<file path="src/rtl/cla_seq_adder.sv">
// cla_seq_adder: nibble-serial CLA add/sub (start/busy/done; in1,in2,c_in,sub -> sum,c_out,p,g,ovf)
module cla_seq_adder #(
  parameter int WIDTH = 16
) (
  input  logic             clk,
  input  logic             rst,
  input  logic             start,
  input  logic [WIDTH-1:0] in1,
  input  logic [WIDTH-1:0] in2,
  input  logic             c_in,
  input  logic             sub,
  output logic             busy,
  output logic             done,
  output logic [WIDTH-1:0] sum,
  output logic             c_out,
  output logic             p,
  output logic             g,
  output logic             ovf
);
  localparam int NIB = WIDTH / 4;
  localparam int KW = NIB > 1 ? $clog2(NIB) : 1;
  typedef enum logic [1:0] {IDLE, RUN, DONE} state_t;
  state_t state;
  logic [WIDTH-1:0] a, b, acc;
  logic [WIDTH+3:0] cat;
  logic [KW-1:0] k;
  logic cy, p_acc, g_acc, pk, gk, go, last;
  logic [3:0] an, bn, pn, gn, sn;
  logic [4:0] c;
  always_comb begin
    an = a[3:0];
    bn = b[3:0];
    gn = an & bn;
    pn = an ^ bn;
    pk = &pn;
    gk = gn[3] | (pn[3] & gn[2]) | (pn[3] & pn[2] & gn[1]) | (pn[3] & pn[2] & pn[1] & gn[0]);
    c[0] = cy;
    c[1] = gn[0] | (pn[0] & cy);
    c[2] = gn[1] | (pn[1] & gn[0]) | (pn[1] & pn[0] & cy);
    c[3] = gn[2] | (pn[2] & gn[1]) | (pn[2] & pn[1] & gn[0]) | (pn[2] & pn[1] & pn[0] & cy);
    c[4] = gk | (pk & cy);
    sn = pn ^ c[3:0];
    cat = {sn, acc};
    go = start && state != RUN;
    last = k == KW'(NIB - 1);
  end
  always_ff @(posedge clk) begin
    if (rst) begin
      state <= IDLE;
      {a, b, acc, k, cy, p_acc, g_acc} <= '0;
      {busy, done, sum, c_out, p, g, ovf} <= '0;
    end else if (go) begin
      a <= in1;
      b <= sub ? ~in2 : in2;
      cy <= sub ^ c_in;
      p_acc <= 1'b1;
      g_acc <= 1'b0;
      k <= '0;
      state <= RUN;
      busy <= 1'b1;
      done <= 1'b0;
    end else if (state == RUN) begin
      a <= a >> 4;
      b <= b >> 4;
      acc <= cat[WIDTH+3:4];
      cy <= c[4];
      p_acc <= p_acc & pk;
      g_acc <= gk | (pk & g_acc);
      k <= k + 1'b1;
      if (last) begin
        sum <= cat[WIDTH+3:4];
        c_out <= c[4];
        p <= p_acc & pk;
        g <= gk | (pk & g_acc);
        ovf <= c[3] ^ c[4];
        state <= DONE;
        busy <= 1'b0;
        done <= 1'b1;
      end
    end else begin
      done <= 1'b0;
      state <= IDLE;
    end
  end
endmodule

</file>
<file path="config.mk">
export PLATFORM = asap7
export DESIGN_NAME = cla_seq_adder
export DESIGN_NICKNAME = d
export VERILOG_FILES = /design/src/rtl/cla_seq_adder.sv
export SDC_FILE = /design/constraint.sdc
export NUM_CORES = 1
export LEC_CHECK = 0
export BUFFER_PORTS_ARGS = -buffer_cell BUFx2_ASAP7_75t_R
export CAP_MARGIN = 0
export CORE_MARGIN = 0.75
export CORE_UTILIZATION = 57
export CORNER = TC
export CTS_CLUSTER_DIAMETER = 20
export DETAILED_ROUTE_END_ITERATION = 8
export GPL_TIMING_DRIVEN = 0
export HOLD_SLACK_MARGIN = 10.0
export PLACE_DENSITY = 0.8
export SKIP_CTS_REPAIR_TIMING = 1
export SLEW_MARGIN = 20
export SYNTH_ARGS = -nofsm -noshare
export SYNTH_HDL_FRONTEND = slang
export SYNTH_SLANG_ARGS = --single-unit
</file>
<file path="constraint.sdc">
# times in ps, capacitances in fF
create_clock -name clk -period 328 [get_ports clk]
set_input_delay 65.6 -clock clk [delete_from_list [all_inputs] [get_ports clk]]
set_output_delay 65.6 -clock clk [all_outputs]
set_load 10 [all_outputs]
</file>
# [Word level (Yosys, flattened, before mapping)]
# Index checks and enable logic that the tools add are counted.
# W data, S select, Z words.
[word_totals] reg_bits=76 output_inout_bits=22
[classes] muxes=15 reduce_logical=9 eq_ne=4 addsub=1 bitwise_logic=36
[ops] cell="$mux W16" count=5
[ops] cell="$and A1 B1 Y1" count=17
[ops] cell="$not A16 Y16" count=1
[ops] cell="$or A1 B1 Y1" count=11
[ops] cell="$mux W1" count=10
[ops] cell="$xor A4 B4 Y4" count=2
[ops] cell="$and A4 B4 Y4" count=1
[ops] cell="$reduce_and A2 Y1" count=2
[ops] cell="$reduce_and A4 Y1" count=1
[ops] cell="$reduce_bool A2 Y1" count=2
[ops] cell="$ne A3 B3 Y1 const B" count=1
[ops] cell="$reduce_and A3 Y1" count=1
[ops] cell="$reduce_or A3 Y1" count=1
[ops] cell="$add A2 B1 Y2 const B" count=1
[ops] cell="$eq A2 B1 Y1 const B" count=1
[ops] cell="$eq A2 B2 Y1 const B" count=1
[ops] cell="$ne A2 B1 Y1 const B" count=1
[ops] cell="$not A1 Y1" count=2
[ops] cell="$reduce_or A2 Y1" count=1
[ops] cell="$xor A1 B1 Y1" count=2
[ops] cell="$logic_and A1 B1 Y1" count=1

# [Logic depth before layout (Yosys ltp)]
# Gate-level depths: netlist of the first run.
[depth] depth_word=8 ltp_mapped=6

# [Least setup slack after synthesis of the first run]
# Ideal clock, no wire load.
[synth_timing] path_type="flip-flop to flip-flop" from="reg state[1]" to="reg p" stages_incl_launch_ff=7 required_time_ps=306.8 path_buffers=1 t_arrival_ps=244.3 slack_ps=62.4 synth_period_minus_slack_ps=265.6 path_cell_list="DFFHQNx1 > INVx4 > OR3x1 > OR3x1 > BUFx6f > OR3x1 > OAI21x1"
[synth_via] elab_chain_cells=4 word_cells_on_any_way=5 classes_between="eq/ne: 2; bitwise: 1; reduce/logical: 2"
[synth_lines] item="start: declaration" line="23" source="state_t state;"
[synth_lines] item="start signal: assignment" line="49" source="state <= IDLE;"
[synth_lines] item="start signal: assignment" line="59" source="state <= RUN;"
[synth_lines] item="start signal: assignment" line="76" source="state <= DONE;"
[synth_lines] item="$ne A2 B1 Y1" line="44" source="go = start && state != RUN;"
[synth_lines] item="$logic_and A1 B1 Y1" line="44"
[synth_lines] item="$not A1 Y1 (no line)"
[synth_lines] item="$reduce_and A3 Y1 (no line) *"
[synth_lines] item="end signal: assignment" line="73" source="p <= p_acc & pk;"
[synth_lines] item="end: declaration" line="16" source="output logic p,"
# Every way passes the cells marked *; elsewhere a longest branch is shown, timed or not.
# A chain may end at the register's enable or synchronous reset.

# [Worst setup path after layout of the first run]
[layout_timing] from="reg b[0]" to="reg c_out"
[layout_via] elab_chain_cells=4 word_cells_on_any_way=7 classes_between="bitwise: 6; reduce/logical: 1"
[layout_lines] item="start: declaration" line="24" source="logic [WIDTH-1:0] a, b, acc;"
[layout_lines] item="start signal: assignment" line="54" source="b <= sub ? ~in2 : in2;"
[layout_lines] item="start signal: assignment" line="64" source="b <= b >> 4;"
[layout_lines] item="$xor A4 B4 Y4 / $and A4 B4 Y4 (equally long branches)" line="34, 33"
[layout_lines] item="$reduce_and A4 Y1 / $and A1 B1 Y1 (equally long branches)" line="35, 36"
[layout_lines] item="$and A1 B1 Y1 / $or A1 B1 Y1 (equally long branches)" line="41, 36"
[layout_lines] item="$or A1 B1 Y1 *" line="41" source="c[4] = gk | (pk & cy);"
[layout_lines] item="end signal: assignment" line="72" source="c_out <= c[4];"
[layout_lines] item="end: declaration" line="15" source="output logic c_out,"
# Marked as above.

==> flow_summary.toml, run 1 <==
[routing]
wire_per_inst_um = 1.74
routed.top_layer = "M5"
vias_per_cell = 6.77
wirelength_um = 864
drc = 0
m2_length_um = 344
ant_nets = 0
drt_iter0_drc = 88
wl_m4_um = 70
num_vias = 3360
firstDrtPassIters = 3
wl_m3_um = 424

[floorplanning]
die_y_um = 10.9
ios = 59
die_area_sq_um = 119
fp-row-count = 34
start_util_pct = 58.6
core-area_sq_um = 86.3
die_width_um = 10.9

[layout]
drive_gt1_share_pct = 45.1
antennaDiodeCount = 0
most-common-layout-cells = "BUFx2, DFFHQNx1, NAND2x1"
fillCellCount = 436
num-nets-final = 462
layout_commonest_cell = "BUFx2"
syn_to_final_growth_pct = 15.3
final_cell_count_no_fill = 496

[setup_path]
crit_top_cell = "MAJx2"
critPathRequiredTime_ps = 377
crit_type = "flip-flop to flip-flop"
slowest_delay_ps = 81
crit_path_end_kind = "flip-flop"
cp-start-kind = "flip-flop"
arrival_ps = 318
crit_slowest_cell = "DFFHQNx1"
crit_fanout = 6
crit_chain = "MAJx2 -> MAJx2 -> MAJx3 -> MAJx2 -> OAI22x1"

[power_and_ir_drop]
swShare_pct = 27.8
p_clk_share_pct = 30.5
seqPwrFrac_pct = 50.3
power_frac_comb_pct = 19.2
peakVddDrop_v = 0.00378
internal_power_mw = 0.413
cellPowerDensity_nw_per_um2 = 9810
leakagePower_nw = 48.7
netSwitchingPower_mw = 0.159

[timing]
fin_skew_ps = 5.78
fin_crit_ps = 269
fmax_mhz = 3710
finalSetupViolCount = 0
drv_slew = 0
worst_pin_slew_ps = 71.9
rsz0062_at_grt = "false"
tns_ps = 0
hold_violations = 0
slew_headroom_pct = 77.5
post-route-period-util_pct = 82.1

[grt]
grtUsageTotal_pct = 9.07
grt_max_degree = 13
grt_overflow = 0
grt_first_pass_wirelength_um = 1420
grt_pass1_vias = 3249

[clocking]
cts_tree = "done"
worstSkewPairLatency_ps = 64
htree_num_levels = 3
clock_path_buffers = 2
cts_buffers = 9
clk_pin_slew_ps = 39
clock_sinks = 72
cts-root-buf = "BUFx2"

[logic_synthesis]
ys_ff_latch = 72
syn_inst = 357
avgSynthCellArea_sq_um = 0.142
yosysSeqAreaShare_pct = 41.5
ys_warn_count = 1
syn_area_sq_um = 50.5
netlist-cell-type-count = 33
synth_nets = 395

[placed_design]
io_buffers = 56
gp_congestion = 0.560
dp_hpwl_um = 662
placed_cells = 481

[run_status]
status = "complete, no violations"

[run]
maxCapViolations = 0

[worst_hold_path]
hold_path_class = "primary input to flip-flop"
## routing by layer
layer / vias to the layer above / global-route usage [%]
M1: 1345 / -
M2: 1803 / 19.7
M3: 179 / 18.8
M4: 33 / 2.78
M5: 0 / 2.86
M6: 0 / 0
M7: - / 0
## final timing paths
check          from      to  slack [ps]  cells after the start
min reg2reg  acc[8]  sum[4]          47                      1
max reg2reg    b[0]   c_out          59                      5
max            b[0]   c_out          59                      5
min             rst    a[0]          22                      2
## sequential cells by signal (all words and copies together) (netlist names)
name,flops
a,16
b,16
sum,16
acc,12
k,2
state,2
busy,1
c_out,1
cy,1
g,1
g_acc,1
ovf,1
p,1
p_acc,1
## logic make-up (layout without fill, tap and decap cells)
family | count (synthesis) | count (layout) | synth area share [%]
compound gates | 106 | 106 | 26.0
simple gates | 76 | 76 | 13.4
flops | 72 | 72 | 41.5
buf+inv | 70 | 141 | 8.91
xor+xnor | 25 | 25 | 7.96
fa+ha+maj | 8 | 8 | 2.28
## cell usage after synthesis
cell type | number | area share (%)
AO22x2 | 5 | 1.4
FAx1 | 1 | 0.40
DFFHQNx1 | 72 | 42
AO32x1 | 2 | 0.46
INVx1 | 41 | 3.5
INVx4 | 1 | 0.17
NOR3x1 | 1 | 0.32
BUFx12f | 1 | 0.52
MAJx3 | 2 | 0.58
BUFx3 | 2 | 0.35
OA211x2 | 44 | 10
AOI211x1 | 13 | 4.5
AO32x2 | 1 | 0.26
NAND2x1 | 52 | 9.0
OAI22x1 | 13 | 3.7
XNOR2x2 | 21 | 6.7
AO21x1 | 14 | 2.4
XOR2x2 | 3 | 0.95
OR4x1 | 2 | 0.40
OA21x2 | 9 | 1.8
BUFx2 | 20 | 2.9
MAJx2 | 5 | 1.3
OAI21x1 | 3 | 0.69
BUFx8 | 2 | 0.69
AND2x2 | 3 | 0.52
NOR2x1 | 7 | 1.2
AND3x1 | 6 | 1.0
BUFx6f | 1 | 0.29
XNOR2x1 | 1 | 0.35
INVx6 | 1 | 0.23
OR3x1 | 5 | 0.87
BUFx4f | 1 | 0.23
AOI21x1 | 2 | 0.46
## cell type report
type                            instances  area, sq um  area share [%]
Inverter                               43         2.00            3.43
Sequential cell                        72         21.0            36.0
Clock inverter                          3        0.248           0.425
Timing Repair Buffer                   56         4.08            7.01
Buffer                                 27         2.51            4.30
Multi-Input combinational cell        215         25.0            43.0
Tap cell                               68         1.98            3.40
Clock buffer                           12         1.41            2.43
## critical path: cells and delay by family, from the launching register on
| family | cells | cell delay, ps |
|---|---|---|
| flops | 1 | 81 |
| fa+ha+maj | 4 | 156 |
| compound gates | 1 | 16 |
## per-stage QoR
stage | power (mW) | area, sq um | util [%] | hold slack, ps | setup slack [ps]
floorplan | 0.389 | 50.5 | - | 50.2 | 62.4
global placement | 0.407 | 56.6 | 65.6 | 51.5 | 65.8
detailed placement | 0.408 | 56.6 | 65.6 | 52.2 | 64.5
CTS | 0.573 | 58.3 | 67.6 | 20.7 | 58.2
global route | 0.586 | 58.3 | 67.6 | 17.4 | 49.7
finish | 0.572 | 58.3 | 67.6 | 21.7 | 58.8
## power groups by stage
| stage | logic, mW | registers (mW) | clock network (mW) |
|---|---|---|---|
| CTS | 0.109 | 0.288 | 0.176 |
| floorplan | 0.0917 | 0.298 | 0 |
| detailed placement | 0.109 | 0.299 | 0 |
| global route | 0.114 | 0.289 | 0.183 |
| global placement | 0.108 | 0.299 | 0 |
| finish | 0.110 | 0.288 | 0.174 |
Note: power is estimated with default switching activity, not from simulation.
==> run 2, diff against run 1 <==
--- a/config.mk
+++ b/config.mk
@@ -5,6 +5,7 @@
 export SDC_FILE = /design/constraint.sdc
 export NUM_CORES = 1
 export LEC_CHECK = 0
+export ABC_AREA = 1
 export BUFFER_PORTS_ARGS = -buffer_cell BUFx2_ASAP7_75t_R
 export CAP_MARGIN = 0
 export CORE_MARGIN = 0.75
==> constraint.sdc (replaced) <==
# times in ps, capacitances in fF
create_clock -name clk -period 275 [get_ports clk]
set_input_delay 55 -clock clk [delete_from_list [all_inputs] [get_ports clk]]
set_output_delay 55 -clock clk [all_outputs]
set_load 10 [all_outputs]
==> flow_summary.toml, run 2 <==
[placed_design]
dp_hpwl_um = 676
place_area_sq_um = 56.9
io_buffers = 56
placed_cells = 515
dp_slack_ps = 20.9
gp_congestion = 0.537

[routing]
wirelength_um = 876
num_vias = 3400
drc = 0
ant_nets = 0
firstDrtPassIters = 4
wire_per_inst_um = 1.64
vias_per_cell = 6.36
drt_iter0_drc = 98

[logic_synthesis]
ys.flop_type = "DFFHQNx1"
avgSynthCellArea_sq_um = 0.130
yosysTopAreaCellShare_pct = 41.3
synth_compound_area_share_pct = 27.2
synthAdderAreaFrac_pct = 0.402
yosys.area.top_type = "DFFHQNx1"
ys_warn_count = 1
synth_top_cells_by_area = "DFFHQNx1, OA21x2, INVx1, AND2x2, XOR2x2"
synth_xor_area_share_pct = 7.26
yosysSeqAreaShare_pct = 41.3
netlist-cell-type-count = 30
synth_comb_area_leader = "compound AO/OA/AOI/OAI gates"
netlist_top_cells_count = "INVx1, DFFHQNx1, OA21x2"
synthArstFlopShare_pct = 0
syn_inst = 391
syn_area_sq_um = 50.8
yosysMostFrequentCell = "INVx1"
synth_nets = 429
synthSimpleGateAreaFrac_pct = 12.8
ys_ff_latch = 72

[setup_path]
rr_endpoint = "a[3]"
crit_chain = "INVx3 -> NOR2x1 -> BUFx4f -> NOR2x2 -> BUFx3 -> AND2x2 -> OA21x2"
crit_slowest_cell = "DFFHQNx1"
crit_fanout = 10
arrival_ps = 320
reg2reg_depth = 7
cp_num_buf_inv = 3
r2r_start = "state[1]"
crit_type = "flip-flop to flip-flop"
cp-start-kind = "flip-flop"
slowest_delay_ps = 79
critPathRequiredTime_ps = 331
path_delay_family = "buffers and inverters"
crit_path_end_kind = "flip-flop"
reg2reg_setup_slack_ps = 11

[power_and_ir_drop]
cellPowerDensity_nw_per_um2 = 11800
peakVddDrop_v = 0.00428
total_power_mw = 0.700
leakagePower_nw = 53.8

[clocking]
clock_path_buffers = 2
cts_buffers = 9
clk_pin_slew_ps = 45
clock_sinks = 72
htree_num_levels = 3
cts-root-buf = "BUFx2"
worstSkewPairLatency_ps = 69
cts_tree = "done"

[timing]
finalSetupViolCount = 0
fmax_mhz = 3790
fin_skew_ps = 9.34
drv_slew = 0
slew_headroom_pct = 79.7
fin_crit_ps = 264
worst_pin_slew_ps = 64.9
setup_ws_ps = 10.9
post-route-period-util_pct = 96.0
hold_violations = 0
tns_ps = 0
rsz0062_at_grt = "false"

[worst_hold_path]
min_to = "a[12]"
worstHoldStart = "in1[12]"
holdPathStages = 3
hold_path_class = "primary input to flip-flop"

[grt]
grtUsageTotal_pct = 9.38
grt_max_degree = 16
grt_overflow = 0
grt_first_pass_wirelength_um = 1470
grt_pass1_vias = 3348

[layout]
antennaDiodeCount = 0
final_area_sq_um = 59.5
num-nets-final = 500
layout_commonest_cell = "BUFx2"
reg.largest.list = "a: 16 flops, b: 16 flops, sum: 16 flops"
final_cell_count_no_fill = 535
fillCellCount = 456
drive_gt1_share_pct = 46.9
most-common-layout-cells = "BUFx2, INVx1, DFFHQNx1"
syn_to_final_growth_pct = 17.1

[floorplanning]
ios = 59
core-area_sq_um = 86.3
fp-row-count = 34
start_util_pct = 58.9
die_y_um = 10.9
die_width_um = 10.9
die_area_sq_um = 120

[run]
maxCapViolations = 0

[run_status]
status = "complete, no violations"
==> run 2: cell types whose count changed in the layout (fill, tap and decap cells not counted), sizes merged, moves of 19 or more <==
cell | before | now
NAND2 | 52 | 11
AND2 | 3 | 40
XNOR2 | 22 | 3
INV | 46 | 87
AO32 | 3 | 23
OA211 | 44 | 0
OA21 | 9 | 42
==> run 2: kinds of logic after synthesis <==
family | after synthesis
fa+ha+maj | 1
buf+inv | 105
flops | 72
simple gates | 69
compound gates | 121
xor+xnor | 23
==> run 2: worst max path at each step <==
| stage | from | endpoint | slack [ps] | cells after the start |
|---|---|---|---|---|
| 2_1_floorplan | state[1] | a[3] | 23 | 7 |
| 3_3_place_gp | state[1] | a[3] | 20 | 7 |
| 3_5_place_dp | state[1] | a[3] | 21 | 7 |
| 4_1_cts | state[1] | a[3] | 14 | 7 |
| 5_1_grt | state[1] | a[3] | 5 | 7 |
| 6_report | state[1] | a[3] | 11 | 7 |
==> run 2: where the power goes <==
group	switching, mW	total [mW]	leakage, nW	internal (mW)
clock network	0.134	0.253	2.83	0.119
logic	0.0546	0.113	34.9	0.0587
registers	0.00842	0.334	16.0	0.326
==> run 2: area by class of cell <==
type | count | area [sq um] | share of cell area, %
multi-input cells | 214 | 24.2 | 40.7
well taps | 68 | 1.98 | 3.33
clock buffers | 11 | 1.53 | 2.57
clock inverters | 5 | 0.802 | 1.35
plain buffers | 22 | 1.94 | 3.26
flip-flops and latches | 72 | 21.0 | 35.3
inverters | 83 | 3.67 | 6.17
repair buffers | 60 | 4.37 | 7.35
==> run 2: per-stage QoR <==
stage | hold slack, ps | util (%)
2_1_floorplan | 51.4 | -
3_3_place_gp | 53.8 | 65.9
3_5_place_dp | 53.8 | 65.9
4_1_cts | -1.80 | 68.6
5_1_grt | 10.7 | 69.0
6_report | 14.6 | 69.0
==> run 2: per-layer routing <==
| metal | track usage [%] | wire length [um] | share of wire, % |
|---|---|---|---|
| M2 | 20.2 | 344 | 39 |
| M3 | 19.7 | 439 | 50 |
| M4 | 2.66 | 66 | 7.5 |
| M5 | 2.84 | 25 | 2.9 |
| M6 | 0 | 0 | 0 |
| M7 | 0 | 0 | 0 |
==> run 2: tightest hold or removal path: cells and delay by family <==
kind | cells | cell delay (ps)
buffers and inverters | 1 | 14
AND/OR/NAND/NOR | 1 | 18
AO/OA/AOI/OAI | 1 | 18
==> run 3, diff against run 2 <==
--- a/config.mk
+++ b/config.mk
@@ -15,7 +15,7 @@
 export DETAILED_ROUTE_END_ITERATION = 8
 export GPL_TIMING_DRIVEN = 0
 export HOLD_SLACK_MARGIN = 10.0
-export PLACE_DENSITY = 0.8
+export PLACE_DENSITY = 0.81
 export SKIP_CTS_REPAIR_TIMING = 1
 export SLEW_MARGIN = 20
 export SYNTH_ARGS = -nofsm -noshare
==> constraint.sdc (replaced) <==
# times in ps, capacitances in fF
create_clock -name clk -period 275 [get_ports clk]
set_input_delay 13.75 -clock clk [delete_from_list [all_inputs] [get_ports clk]]
set_output_delay 13.75 -clock clk [all_outputs]
set_load 10 [all_outputs]
==> flow_summary.toml, run 3 (synthesis results as in run 2) <==
[timing]
fmax_mhz = 3780
rsz0062_at_grt = "false"
hold_violations = 0
drv_slew = 0
finalSetupViolCount = 0
worst_pin_slew_ps = 66.4
slew_headroom_pct = 79.3
post-route-period-util_pct = 96.1
fin_skew_ps = 8.93
tns_ps = 0
fin_crit_ps = 264

[setup_path]
crit_chain = "INVx3 -> NOR2x1 -> NOR2x1 -> BUFx2 -> AO22x1 -> AO22x1 -> BUFx2"
reg2reg_depth = 7
r2r_start = "state[1]"
reg2reg_setup_slack_ps = 11
crit_path_end_kind = "flip-flop"
crit_slowest_cell = "DFFHQNx1"
arrival_ps = 322
crit_type = "flip-flop to flip-flop"
slowest_delay_ps = 78
crit_fanout = 10
critPathRequiredTime_ps = 333
cp-start-kind = "flip-flop"
rr_endpoint = "a[4]"

[routing]
wl_m4_um = 79
wl_m3_um = 488
ant_nets = 0
num_vias = 3652
drc = 0
wirelength_um = 947
firstDrtPassIters = 4
wire_per_inst_um = 1.59
vias_per_cell = 6.12
drt_iter0_drc = 97
m2_length_um = 360

[worst_hold_path]
hold_path_class = "primary input to flip-flop"
min_to = "a[7]"
holdPathStages = 5
worstHoldStart = "in1[7]"

[floorplanning]
ios = 59
die_area_sq_um = 120
core-area_sq_um = 86.3
fp-row-count = 34
die_y_um = 10.9
start_util_pct = 58.9
die_width_um = 10.9

[run_status]
status = "complete, no violations"

[clocking]
worstSkewPairLatency_ps = 69
cts_tree = "done"
htree_num_levels = 3
clk_pin_slew_ps = 46
cts_buffers = 9
clock_path_buffers = 2
cts-root-buf = "BUFx2"
clock_sinks = 72

[grt]
grt_first_pass_wirelength_um = 1500
grt_max_degree = 16
grtUsageTotal_pct = 9.54
grt_overflow = 0
grt_pass1_vias = 3383

[power_and_ir_drop]
cellPowerDensity_nw_per_um2 = 11200
leakagePower_nw = 58.1
peakVddDrop_v = 0.00462

[layout]
layout_commonest_cell = "BUFx2"
antennaDiodeCount = 0
num-nets-final = 562
fillCellCount = 429
drive_gt1_share_pct = 53.1
reg.largest.list = "a: 16 flops, b: 16 flops, sum: 16 flops"
final_area_sq_um = 64.0
multi_input_area_sq_um = 24.2
final-seq-area_sq_um = 21.0
most-common-layout-cells = "BUFx2, INVx1, DFFHQNx1"
syn_to_final_growth_pct = 26.0

[placed_design]
dp_hpwl_um = 676
io_buffers = 56
gp_congestion = 0.545
place_area_sq_um = 56.9

[run]
maxCapViolations = 0
run 3: cell types whose count changed in the layout (fill, tap and decap cells not counted), sizes merged:
cell / before / now
BUF: 93 / 155
run 3: worst max path at each step:
| stage | start | end | slack, ps | cells after the start |
|---|---|---|---|---|
| 2_1_floorplan | state[1] | a[3] | 23 | 7 |
| 3_5_place_dp | state[1] | a[9] | 22 | 7 |
| 5_1_grt | state[1] | a[4] | 5 | 7 |
| 4_1_cts | state[1] | a[3] | 15 | 7 |
| 3_3_place_gp | state[1] | a[3] | 21 | 7 |
| 6_report | state[1] | a[4] | 11 | 7 |
run 3: per-layer routing:
layer  vias to the layer above  share of wire (%)  GRT usage, %
M4                          33                8.3          2.73
M7                           -                  0             0
M3                         204                 52          20.1
M2                        1882                 38          20.7
M1                        1533                  -             -
M5                           0                2.0          2.66
M6                           0                  0             0
run 3: through the flow:
step	worst slack (ps)	instances	total power [mW]	util (%)	hold WS, ps
2_1_floorplan	22.9	391	0.441	-	20.4
3_3_place_gp	20.8	515	0.459	65.9	36.2
3_5_place_dp	21.8	515	0.461	65.9	36.4
4_1_cts	14.8	531	0.699	68.6	-42.3
5_1_grt	5.27	597	0.733	74.2	11.4
6_report	10.7	597	0.717	74.2	13.4
run 3: layout make-up:
type,instances,area share (%)
multi-input combinational,214,37.8
clock buffer,11,2.39
clock inverter,5,1.25
sequential,72,32.8
timing repair buffer,122,13.9
inverter,83,5.74
tap,68,3.10
buffer,22,3.03
run 3: report_power, final:
group,switching [mW],leakage [nW],internal [mW]
combinational,0.0586,39.3,0.0699
sequential,0.00840,16.0,0.326
clock,0.135,2.83,0.119
run 3: critical path, delay by kind of cell (launching register included):
family | cells | cell delay (ps)
flops | 1 | 78
compound gates | 2 | 46
buf+inv | 3 | 76
simple gates | 2 | 51
